File: src/rtl/mod_updown_counter.sv
// Modulo up/down counter over 0..MAX_COUNT with parallel load and wrap or saturate at the limits.
// Registered carry/borrow pulses let instances cascade, one cycle of latency per stage.
module mod_updown_counter #(
  parameter int WIDTH     = 3,
  parameter int MAX_COUNT = 7,
  parameter bit SATURATE  = 1'b0,
  parameter int RESET_VAL = 0
) (
  input  logic             clk,
  input  logic             Reset,
  input  logic             incr,
  input  logic             decr,
  input  logic             load,
  input  logic [WIDTH-1:0] load_val,
  output logic [WIDTH-1:0] out,
  output logic             at_max,
  output logic             at_zero,
  output logic             carry,
  output logic             borrow
);

  if (WIDTH < 1 || WIDTH > 16) begin : g_bad_width
    $error("mod_updown_counter: WIDTH must be in 1..16");
  end
  if (MAX_COUNT < 1 || MAX_COUNT > ((1 << WIDTH) - 1)) begin : g_bad_max
    $error("mod_updown_counter: MAX_COUNT must be in 1..2^WIDTH-1");
  end
  if (RESET_VAL < 0 || RESET_VAL > MAX_COUNT) begin : g_bad_rst
    $error("mod_updown_counter: RESET_VAL must be in 0..MAX_COUNT");
  end

  localparam logic [WIDTH:0]   LP_MAX   = (WIDTH+1)'(MAX_COUNT);
  localparam logic [WIDTH-1:0] LP_MAX_W = WIDTH'(MAX_COUNT);
  localparam logic [WIDTH-1:0] LP_RST   = WIDTH'(RESET_VAL);

  logic [WIDTH-1:0] r_out;
  logic             r_carry;
  logic             r_borrow;

  logic [WIDTH:0]   w_out_ext;
  logic [WIDTH:0]   w_next_ext;
  logic [WIDTH-1:0] w_next;
  logic             w_carry;
  logic             w_borrow;

  assign w_out_ext = {1'b0, r_out};

  // Next value is formed one bit wider; the final clamp also handles oversized loads.
  always_comb begin
    w_next_ext = w_out_ext;
    w_carry    = 1'b0;
    w_borrow   = 1'b0;
    if (load) begin
      w_next_ext = {1'b0, load_val};
    end else if (incr && !decr) begin
      if (w_out_ext == LP_MAX) begin
        w_next_ext = SATURATE ? LP_MAX : '0;
        w_carry    = 1'b1;
      end else begin
        w_next_ext = w_out_ext + (WIDTH+1)'(1);
      end
    end else if (decr && !incr) begin
      if (r_out == '0) begin
        w_next_ext = SATURATE ? '0 : LP_MAX;
        w_borrow   = 1'b1;
      end else begin
        w_next_ext = w_out_ext - (WIDTH+1)'(1);
      end
    end
    w_next = (w_next_ext > LP_MAX) ? LP_MAX_W : w_next_ext[WIDTH-1:0];
  end

  always_ff @(posedge clk) begin
    if (Reset) begin
      r_out    <= LP_RST;
      r_carry  <= 1'b0;
      r_borrow <= 1'b0;
    end else begin
      r_out    <= w_next;
      r_carry  <= w_carry;
      r_borrow <= w_borrow;
    end
  end

  assign out     = r_out;
  assign carry   = r_carry;
  assign borrow  = r_borrow;
  assign at_max  = (w_out_ext == LP_MAX);
  assign at_zero = (r_out == '0);

endmodule

File: config.mk
export PLATFORM = ihp-sg13g2
export DESIGN_NAME = mod_updown_counter
export DESIGN_NICKNAME = d
export VERILOG_FILES = /design/src/rtl/mod_updown_counter.sv
export SDC_FILE = /design/constraint.sdc
export NUM_CORES = 1
export LEC_CHECK = 0
export BUFFER_PORTS_ARGS = -buffer_cell sg13g2_buf_2
export CORE_AREA = 20 20 83 86
export CTS_BUF_LIST = sg13g2_buf_4
export CTS_CLUSTER_SIZE = 8
export DETAILED_ROUTE_END_ITERATION = 8
export DIE_AREA = 0 0 103 106
export SYNTH_ARGS = -nofsm -noshare
export SYNTH_HDL_FRONTEND = slang
export SYNTH_SLANG_ARGS = --single-unit
export TNS_END_PERCENT = 20
File: constraint.sdc
create_clock -name clk -period 1.9 [get_ports clk]
set_input_delay 0 -clock clk [delete_from_list [all_inputs] [get_ports clk]]
set_output_delay 0 -clock clk [all_outputs]
set_load 0.01 [all_outputs]
==> flow_results.org, run 1 <==
** Synth
- Register bit count reported by yosys :: 5
- Synthesis handed over a netlist of 33 instances.
- Main combinational cell family by area after synthesis :: simple AND/OR/NAND/NOR gates
- Distinct cell type count after synthesis :: 16
- Post-synth design cell area :: 520.7 um2
- Mux cell area share after synthesis :: 0%
- Simple-gate share of the synthesized area :: 37.98%
- For this run, the number of Yosys warnings is 1.
- Post-synthesis average cell area :: 15.78 um2
- Proportion of synthesized chip area in sequential cells :: 47.05%
- The synthesized netlist devotes 5.910% of its cell area to compound gates.
- Area share of xor/xnor cells in the synthesized design :: 5.576%

** Floorplanning
- The die is 106 um tall.
- Number of tap instances :: 0
- The initial utilization of the core area, before any placement, comes to 13.80%.
- Area of the die :: 0.01092 mm2
- Standard cell core area :: 0.003774 mm2
- The floorplan has 16 rows.
- 15 I/O pins were placed.
- Measured along the x axis, the die boundary spans 103 um.

** STA
- TNS Setup :: 0 ns
- Dividing the final minimum period by the clock period gives 41.49%.
- Setup repair after global routing left no endpoint under its margin.
- The worst path in the final design needs a cycle of 0.7882 ns, including I/O delays and setup.
- Maximum clock rate :: 1269 MHz
- Rel. slew slack :: 93.45%
- The final hold violation count is 0.
- Pins over their fanout limit :: 0
- Worst Tran Pin Value :: 0.1642 ns
- Final Max Tran Viols :: 0
- Worst setup margin :: 1.112 ns
- Across the routed clock network, the largest skew measured is 0.005119 ns.
- Setup violations remaining at the end of the flow were counted as 0.

** Critical path
- Series of cell instances along the critical path :: and2_1 -> a22oi_1 -> or4_1 -> nand3_1
- Critical Path Sink Type :: flip-flop
- Worst Path Buf+Inv :: 0
- Critical Path Sink :: out[2]
- The cell family contributing the most delay on the critical path is simple AND/OR/NAND/NOR gates.
- Crit start category :: flip-flop
- The slowest stage of the critical path is the dfrbpq_1 cell.
- End of the worst register-to-register path :: out[2]
- First element of the critical path :: out[0]
- Crit Reg-Reg Startpoint :: out[0]
- Number of cell instances on the worst register-to-register path :: 4
- Critical path data required time :: 1.94 ns
- Data arrival time of the critical path :: 0.83 ns
- Maximum fanout count along the critical path :: 7
- The critical path crosses 4 cells after its start point.
- The largest single stage delay on the critical path is 0.25 ns.
- The worst register-to-register path has a setup slack of 1.11 ns.
- The critical path is of the reg2reg type.

** Global route
- In the global route stage, overall resource usage came out at 1.667%.
- First-pass GRT wire length :: 1.756 mm
- Entering global routing, the biggest net connects 8 pins.
- Number of global-route vias before repair :: 301
- Antenna violations before repair :: 0
- Final global-route overflow total :: 0

** Clock network
- In this run the deepest clock path goes through 2 buffers.
- Clock-pin slew on the worst setup and hold paths :: 0.03 ns
- Number of cells upsized or downsized after cts :: 0
- TritonCTS created 3 clock buffers.
- Depth of the CTS H-tree :: 1
- CTS Root Buffer Type :: buf_4
- TritonCTS built the clock tree.
- Post-CTS timing repair inserted 0 buffers for setup.
- TritonCTS sink count :: 5
- Clock latency on the worst-skew pair :: 0.16 ns

** Placement
- Summing all placed instances gives a cell area of 676.8 um2.
- Final estimated routing congestion in global placement :: 0.5067
- Prior to clock tree synthesis, the placed netlist has a worst setup slack of 1.123 ns.
- IO buf count :: 14
- Once detailed placement completed, the half-perimeter wirelength came to 1.034 mm.

** Route
- Vias/cell :: 5.089
- In this run, the number of DRC markers left after iteration 0 of detailed routing was 36.
- The count of nets left with antenna violations once routing finished came out at 0.
- After detailed routing, the total wire length is 1.219 mm.
- For this block, the via count after detailed routing is 285.
- Before antenna repair, the detailed router went through 4 iterations.
- DRC errors left :: 0
- After detailed routing, the average wire length per cell comes to 21.77 um.

** Layout
- Layout overhead on the synthesized area :: 42.51%
- Fill cells in the final layout number 286.
- The number of antenna diodes in the final layout is 0.
- Share of layout cells above drive strength 1 :: 32.14%
- Final layout net count :: 65
- After routing the design area is 742.1 um2.

** Min path
- In this run the most critical hold path is launched from load_val[0].
- Hold WC Path Type :: in2reg

** Job
- Max-cap violations in this run came to 0.

** Power and ir drop
- Power spread over the standard cell area amounts to 376.2 mW/mm2.
- Combinational logic burns 12.5% of the power.
- Switching power of the nets :: 0.05302 mW
- Of the total power, the share spent switching nets is 18.99%.
- Internal power :: 0.2260 mW
- Part of the total power dissipated in sequential elements :: 55.2%
- Total power :: 0.2792 mW
- IR analysis of the VDD net gives a maximum drop of 1.454 mV.
- For this design the static power due to leakage is 189.7 nW.
- The clock network is responsible for 32.3% of the overall power.

** Run status
- Result of the run :: finished, final reports clean
power by group through the flow:
stage               sequential (mW)  clock [mW]  combinational, mW
CTS                           0.154      0.0924             0.0358
finish                        0.154      0.0902             0.0349
detailed placement            0.155           0             0.0344
floorplan                     0.156           0             0.0159
global placement              0.155           0             0.0342
global route                  0.155      0.0979             0.0389
cells in the mapped netlist (all sizes together):
cell type  instances  area, um2
dfrbpq             5      244.9
nand3              4      36.29
nor2               3      21.77
a22oi              2      21.70
and2               2      18.14
and3               2      25.40
inv                2      10.89
nand2              2      14.52
nand4              2      21.77
nor2b              2      21.77
or4                2      29.03
xnor2              2      29.03
a21oi              1      9.072
nor3               1      9.072
tiehi              1      7.258
placed cells by master, fill, tap and decap left out:
| cell type | synthesis | routed |
|---|---|---|
| buf_2 | 0 | 14 |
| dfrbpq_1 | 5 | 5 |
| tiehi | 1 | 5 |
| nand3_1 | 4 | 4 |
| inv_1 | 2 | 3 |
| nor2_1 | 3 | 3 |
| buf_4 | 0 | 3 |
| and2_1 | 2 | 2 |
| nand2_1 | 2 | 2 |
| xnor2_1 | 2 | 2 |
| a22oi_1 | 2 | 2 |
| or4_1 | 2 | 2 |
| nand4_1 | 2 | 2 |
| and3_1 | 2 | 2 |
| nor3_1 | 1 | 1 |
| a21oi_1 | 1 | 1 |
| nor2b_2 | 1 | 1 |
| nor2b_1 | 1 | 1 |
| dlygate4sd3_1 | 0 | 1 |
kinds of logic after synthesis:
logic type | after synthesis
DFF | 5
and+or+nand+nor | 20
buffers and inverters | 2
AOI/OAI and AO/OA | 3
other | 1
xor gates and xnor gates | 2
flip-flops by register name, indices dropped and copies added, names as in the netlist:
| register | flops |
|---|---|
| borrow | 1 |
| carry | 1 |
| out | 3 |
area by class of cell:
type | count | area, um2 | share of cell area [%]
multi-input combinational | 25 | 257.6 | 34.72
sequential | 5 | 244.9 | 33.01
timing repair buffer | 15 | 143.3 | 19.32
clock buffer | 3 | 43.55 | 5.868
tie | 5 | 36.29 | 4.890
inverter | 2 | 10.89 | 1.467
clock inverter | 1 | 5.443 | 0.7335
layer usage:
metal / routed length [um] / GRT usage [%] / up-vias
Metal4: 10 / 0 / 0
Metal1: - / - / 162
Metal2: 546 / 3.310 / 119
Metal5: 0 / 0 / -
Metal3: 663 / 3.325 / 4
worst min path at each step:
stage | endpoint | depth (start not counted)
2_1_floorplan | out[0] | 1
3_3_place_gp | out[0] | 2
3_5_place_dp | out[0] | 2
4_1_cts | out[0] | 3
5_1_grt | out[0] | 3
6_report | out[0] | 3
through the flow:
| stage | util, % | std cells | hold WS [ns] |
|---|---|---|---|
| 3_5_place_dp | 17.93 | 51 | 0.1491 |
| 4_1_cts | 19.66 | 56 | 0.01005 |
| 6_report | 19.66 | 56 | 0.008487 |
| 2_1_floorplan | - | 37 | 0.05272 |
| 5_1_grt | 19.66 | 56 | 0.008897 |
| 3_3_place_gp | 17.93 | 51 | 0.1495 |
worst register-to-register path, stage by stage (launching register included):
cell,delay (ns)
dfrbpq_1,0.25
and2_1,0.13
a22oi_1,0.09
or4_1,0.17
nand3_1,0.04
repair_timing:
action                                  4_1_cts  5_1_grt
endpoints found under the hold margin         1        0
hold buffers                                  1        0
endpoints found under the setup margin        0        0
Note: power is estimated with default switching activity, not from simulation.
==> run 2: changes to the inputs <==
--- a/config.mk
+++ b/config.mk
@@ -5,6 +5,7 @@
 export SDC_FILE = /design/constraint.sdc
 export NUM_CORES = 1
 export LEC_CHECK = 0
+export ABC_AREA = 1
 export BUFFER_PORTS_ARGS = -buffer_cell sg13g2_buf_2
 export CORE_AREA = 20 20 83 86
 export CTS_BUF_LIST = sg13g2_buf_4
==> constraint.sdc (replaced) <==
create_clock -name clk -period 0.8 [get_ports clk]
set_input_delay 0 -clock clk [delete_from_list [all_inputs] [get_ports clk]]
set_output_delay 0 -clock clk [all_outputs]
set_load 0.01 [all_outputs]
==> flow_results.org, run 2 <==
** Layout
- The library cell used most frequently in the layout, excluding fill and tap cells, is buf_2.
- Final Core Density :: 21.92%
- Layout overhead on the synthesized area :: 38.60%
- Filler cell count in the final layout :: 285
- The register with the most flip-flops in the layout has 3 of them.
- Sequential cell area :: 248.6 um2
- 0 antenna diodes ended up in the layout.
- Of the cells placed in the final design, the portion with a size suffix greater than 1 is 38.89%.
- Footprint of the multi-input gates :: 290.3 um2
- Leaving out fill and tap cells, the most frequent cells in the layout are 14 x buf_2, 12 x nand2_1, 6 x nand3_1.
- For this run, the post-layout net count is 81.

** STA
- Unrepaired setup endpoints after global routing :: false
- Time the worst path needs with I/O delays and setup :: 0.7107 ns
- On the final layout, the worst hold slack is 0.03034 ns.
- TNS Setup :: 0 ns
- The final hold violation count was 0.
- At the pin with the least slew margin, the transition time is 0.1409 ns.
- Maximum clock rate :: 1407 MHz
- Worst clock skew :: 0.004778 ns
- After layout, the worst path uses 88.83% of the clock period.
- Setup violations remaining at the end of the flow were counted as 0.
- Pins over their fanout limit :: 0
- Final Max Tran Viols :: 0
- In this run the tightest slew margin relative to its limit is 94.38%.

** Floorplanning
- The floorplan step defined a die boundary enclosing 0.01092 mm2.
- Standard cell core area :: 0.003774 mm2
- The initialized floorplan defines 16 standard-cell rows.
- Y dimension of the die :: 106 um
- In this run the count of I/O pins placed on the die edge is 15.
- Initial cell density of the core :: 15.82%
- Number of tap instances :: 0
- Horizontal die dimension :: 103 um

** Critical path
- At the worst endpoint, the required time is 0.80 ns.
- Of all nets on the critical path, the largest fanout is 6.
- STA classifies the critical path startpoint as a flip-flop.
- STA classifies the critical path endpoint as an output port.
- Data arrival time of the critical path :: 0.71 ns
- The critical path in this run is classified as reg2out.

** Placement
- Buffers placed on the I/O ports in this run total 14.
- Detailed placement finished with a half-perimeter wire length of 1.128 mm.
- Final estimated routing congestion in global placement :: 0.4920

** Global route
- GRT Overall Usage :: 1.907%
- The first global-routing pass estimated 2.174 mm of wire.
- Antenna violations before repair :: 0
- Final global-route overflow total :: 0
- Number of global-route vias before repair :: 390
- Pin count of the biggest net entering global routing :: 7

** Synth
- After technology mapping, the gate count stands at 47.
- In the post-synthesis netlist, the biggest area contributors are dfrbpq_1 41%, nand2_1 15%, nand2_2 9.1%.
- Yosys warns :: 1
- Library cell with the highest instance count after synthesis :: nand2_1
- Each instance of the synthesized netlist takes up on average 12.70 um2.
- The netlist uses 15 different library cells.
- Area share of the leading cell type in the synthesized netlist :: 41.04%
- Synth cell count leaders :: 12 x nand2_1, 6 x nand3_1, 5 x dfrbpq_1, 5 x nand2_2, 4 x inv_1
- Ys flop type :: dfrbpq_1
- The biggest area contributor in the post-synthesis netlist is dfrbpq_1.
- In this run, synthesis produced a sequential element count of 5.
- Summing every instance area after synthesis gives 596.9 um2.
- Of the synthesized area, sequential elements account for 41.04%.

** Route
- The routed layout has 349 vias.
- After detailed routing, the average wire length per cell comes to 19.24 um.
- DRC errors left :: 0
- Summed over all nets, wire length on Metal3 after detailed routing comes to 755 um.
- For this block, the routed nets add up to 1.385 mm of wire.
- Top layer reached by signal wires :: Metal4
- Metal2 routed wirelength after detailed routing :: 612 um
- Post-route ant nets :: 0
- Drt pass-1 iters :: 3
- Number of DRC markers in iteration 0 :: 32
- After detailed routing, the number of vias per cell comes to 4.847.
- Wire length on Metal4 :: 18 um

** Clock network
- After clock tree synthesis, the clock-pin slew on the worst setup and hold paths is 0.03 ns.
- TritonCTS built the clock tree.
- In this run, post-CTS hold repair placed 0 buffers.
- The clock net in this run drives a total of 5 sinks.
- In this run, CTS created clock tree buffers numbering 3.
- Max clock buf depth :: 2
- CTS Root Buffer Type :: buf_4
- The later pin in the worst-skew pair is clocked with a latency of 0.16 ns.
- In this run the number of H-tree levels came out at 1.

** Power and ir drop
- In this run the static leakage power is 185.2 nW.
- Maximum VDD drop :: 3.163 mV
- Power spread over the standard cell area amounts to 840.6 mW/mm2.

** Run status
- The flow ran to the end, and the final reports show no timing, DRC or antenna violations.

** Min path
- Hold WC Path Type :: in2reg

** Job
- Number of max-cap violations :: 0
==> run 2: cell types whose count changed after synthesis, moves of 2 or more <==
cell and delta:
nand3_1 +2, or4_1 -2, inv_2 +3, nand2_2 +5, nand2_1 +10, inv_1 +2, nand4_1 -2, and3_1 -2
and2_1 -2
==> run 2: routing by layer <==
| layer | up-vias | GRT usage [%] |
|---|---|---|
| Metal4 | 0 | 0 |
| Metal1 | 198 | - |
| Metal5 | - | 0 |
| Metal2 | 147 | 4.092 |
| Metal3 | 4 | 3.588 |
==> run 2: cell families after synthesis <==
kind of cell    after synthesis  share of synthesized area [%]
other cells                   1                          1.216
compound gates                4                          6.377
simple gates                 28                          39.82
buf+inv                       8                          9.119
flops                         5                          41.04
xor+xnor                      1                          2.432
==> run 2: power breakdown <==
part	internal, mW	switching (mW)
clock	0.140	0.0737
combinational	0.0479	0.0626
sequential	0.359	0.0119
total	0.547	0.148
==> run 2: final timing paths <==
kind	start	endpoint	slack, ns	depth (start not counted)
worst min-delay path	load_val[0]	out[0]	0.03	3
worst min register to register	out[1]	borrow	0.38	3
worst max register to register	out[0]	out[2]	0.12	5
worst max-delay path	out[0]	at_max	0.09	4
==> run 2: stage by stage <==
step / power (mW) / cells / worst slack [ns] / instance area, um2
after CTS: 0.6986 / 70 / 0.03110 / 809.2
after detailed placement: 0.4806 / 66 / 0.04496 / 760.2
final: 0.6955 / 72 / 0.08932 / 827.4
after global placement: 0.4787 / 66 / 0.1098 / 760.2
after global routing: 0.7328 / 72 / 0.02177 / 827.4
after floorplan: 0.4321 / 51 / 0.1114 / 626.0
==> run 2: area by class of cell <==
cell class	count	share of cell area (%)
repair buffers	17	17.98
tie cells	5	4.386
multi-input cells	33	35.09
inverters	8	6.579
clock buffers	3	5.263
clock inverters	1	0.6579
flip-flops and latches	5	30.04
==> run 2: worst max-delay path, stage by stage (launching register included) <==
cell	delay, ns
dfrbpq_2	0.22
nand3_1	0.13
buf_1	0.10
inv_1	0.03
buf_2	0.08
==> run 2: what timing repair did <==
| action | 4_1_cts | 5_1_grt |
|---|---|---|
| endpoints found under the setup margin | 0 | 2 |
| setup buffers | 0 | 2 |
| gates resized for setup | 0 | 2 |
==> run 3: changes to the inputs <==
--- a/config.mk
+++ b/config.mk
@@ -12,6 +12,7 @@
 export CTS_CLUSTER_SIZE = 8
 export DETAILED_ROUTE_END_ITERATION = 8
 export DIE_AREA = 0 0 103 106
+export PLACE_DENSITY = 0.37
 export SYNTH_ARGS = -nofsm -noshare
 export SYNTH_HDL_FRONTEND = slang
 export SYNTH_SLANG_ARGS = --single-unit
==> flow_results.org, run 3 (synthesized netlist as in run 2, its figures left out) <==
** Run status
- Result of the run :: finished, final reports clean

** Clock network
- Clock tree synthesis selected as its root buffer the cell buf_4.
- TritonCTS built the clock tree.
- In this run the post-CTS setup repair buffer count came out at 0.
- In this run, post-CTS hold repair placed 0 buffers.
- The longest clock path from root to sink contains 2 buffers.
- In this run the number of H-tree levels came out at 1.
- Number of cells upsized or downsized after cts :: 0
- TritonCTS sink count :: 5
- Buffers inserted during clock tree synthesis total 3.
- Clock-pin slew on the worst setup and hold paths :: 0.03 ns
- Clock latency on the worst-skew pair, taken at its later pin, is 0.16 ns.

** Power and ir drop
- For this design the total switching power over the nets is 0.1400 mW.
- Sequential cells burn 54.4% of the power.
- Power per unit of standard cell area :: 843.4 mW/mm2
- The share of total power dissipated in combinational logic is 15.5%.
- Maximum VDD drop :: 2.878 mV
- Of the total power, the share spent switching nets is 20.38%.
- Internal power :: 0.5469 mW
- In this run the static leakage power is 185.9 nW.
- Proportion of power drawn by the clock network :: 30.1%

** Critical path
- In this run the number of cells on the critical path is 4.
- STA classifies the critical path startpoint as a flip-flop.
- End of the worst register-to-register path :: out[2]
- The worst register-to-register path has a depth of 7.
- Critical Path Sink :: at_max
- Data arrival time of the critical path :: 0.70 ns
- Along the worst path, the maximum fanout reaches 5.
- For this run, the slowest stage of the critical path takes 0.21 ns.
- The critical path contains buffers and inverters numbering 3 combined.
- Crit Reg-Reg Startpoint :: out[0]
- Critical-path cell with the highest stage delay :: dfrbpq_2
- Critical path data required time :: 0.80 ns
- On the critical path the largest part of the delay comes from buffers and inverters.
- STA classifies the critical path endpoint as an output port.
- Kind of critical path :: reg2out
- Across all register-to-register paths, the minimum setup slack is 0.13 ns.
- The critical path starts at out[1].
- The signal on the critical path passes through nand3_1 -> buf_1 -> inv_1 -> buf_2.

** Floorplanning
- Horizontal die dimension :: 103 um
- Once the floorplan was initialized, standard cells occupied 15.82% of the core.
- Number of tap instances :: 0
- In this run the count of I/O pins placed on the die edge is 15.
- In this run the standard cell core region covers 0.003774 mm2.
- The floorplan has 16 rows.
- The die covers 0.01092 mm2.
- Y dimension of the die :: 106 um

** Layout
- Final layout net count :: 79
- Commonest cells after routing, fill and taps aside :: 14 x buf_2, 12 x nand2_1, 6 x nand3_1
- For this run, the share of the core covered by cells in the final layout is 21.59%.
- Share of layout cells above drive strength 1 :: 41.43%
- The register with the most flip-flops in the layout has 3 of them.
- Layout overhead on the synthesized area :: 36.47%
- Number of antenna repair diodes :: 0
- Leaving out fill and tap cells, the most frequent cell in the layout is buf_2.

** STA
- Time the worst path needs with I/O delays and setup :: 0.6970 ns
- Timing would allow up to 1435 MHz.
- In the finished design, the share of the clock period the worst path needs comes to 87.13%.
- For the final database, setup skew stands at 0.002113 ns.
- The number of max-fanout violations in the final report came to 0.
- Worst Tran Pin Value :: 0.1195 ns
- Rel. slew slack :: 95.23%
- The final hold violation count came to 0.
- TNS Setup :: 0 ns
- Setup repair after global routing left no endpoint under its margin.
- Setup violations remaining at the end of the flow were counted as 0.
- The max-slew violation total from the final report was 0.

** Route
- Wire segments on Metal4 add up to 0 um in the final route.
- Total Routed Length :: 1.345 mm
- For this run, design rule violations remaining after detail routing come to 0.
- Number of DRC markers in iteration 0 :: 17
- Vias/cell :: 4.500
- Vias after detailed routing :: 315
- Post-route ant nets :: 0
- WL Metal3 :: 663 um
- For this run, the detailed router's first-pass iteration total came to 2.
- Metal2 routed wirelength after detailed routing :: 681 um
- Dividing the detail-routed wire length by the instance count gives 19.21 um.

** Global route
- Pin count of the biggest net entering global routing :: 7
- GR Metal2 Demand/Resource :: 4.966%
- Metal3 global-route usage :: 3.028%
- Highest-utilization routing layer at the global route stage :: Metal2
- The total overflow left after global routing is 0.
- Global routing used 0% of the available Metal4 tracks.
- GRT Overall Usage :: 1.927%
- Antenna violations before repair :: 0
- Number of global-route vias before repair :: 343
- First-pass GRT wire length :: 2.174 mm

** Placement
- In this run the tool buffered the top-level ports with 14 buffer cells.
- The congestion estimate from routability-driven global placement came to 0.4875.
- Final HPWL DP :: 1.150 mm

** Job
- Number of max-cap violations :: 0

** Min path
- The path class of the tightest hold or removal check is in2reg.
[run 3: cell count changes in the layout (fill, tap and decap cells not counted)]
cell | previous run | this run
buf_1 | 3 | 1
dfrbpq_1 | 3 | 2
dfrbpq_2 | 2 | 3
[run 3: metrics by stage]
step / cell area [um2] / setup slack (ns) / hold slack (ns) / cells / power (mW)
3_5_place_dp: 760.2 / 0.1055 / 0.1972 / 66 / 0.4797
3_3_place_gp: 760.2 / 0.09973 / 0.1968 / 66 / 0.4812
4_1_cts: 809.2 / 0.04717 / 0.02973 / 70 / 0.6941
2_1_floorplan: 626.0 / 0.1114 / 0.1099 / 51 / 0.4321
6_report: 814.7 / 0.1030 / 0.03322 / 70 / 0.6871
5_1_grt: 814.7 / 0.02293 / 0.03684 / 70 / 0.7284
[run 3: cell type report]
type	count	area (um2)
inverter	8	54.43
fill	287	2959
timing repair buffer	15	134.3
tie	5	36.29
multi-input combinational	33	290.3
clock buffer	3	43.55
sequential	5	250.4
clock inverter	1	5.443
[run 3: power by group through the flow]
stage	combinational (mW)	sequential, mW	clock [mW]
final	0.106	0.374	0.207
after global placement	0.109	0.372	0
after floorplan	0.0588	0.373	0
after CTS	0.108	0.369	0.217
after global routing	0.123	0.375	0.229
after detailed placement	0.108	0.372	0
[run 3: worst min path at each step]
stage          cells past startpoint      to  slack [ns]         from
2_1_floorplan                      2  borrow        0.11         decr
3_3_place_gp                       3  out[0]        0.20  load_val[0]
3_5_place_dp                       3  out[0]        0.20  load_val[0]
4_1_cts                            3  out[0]        0.03  load_val[0]
5_1_grt                            3  out[0]        0.04  load_val[0]
6_report                           3  out[0]        0.03  load_val[0]
[run 3: worst reg2reg max path, stage delays in order, from the launching register on]
cell and delay [ns]:
dfrbpq_2 0.21, inv_2 0.04, nand2_2 0.07, nand2_2 0.05, nand2_1 0.05, nand3_1 0.04, nand2_1 0.05, nor2_1 0.05
[run 3: metal layers]
metal,up-vias,part of all wire [%]
Metal1,193,-
Metal2,122,51
Metal3,0,49
Metal4,0,0
Metal5,-,0
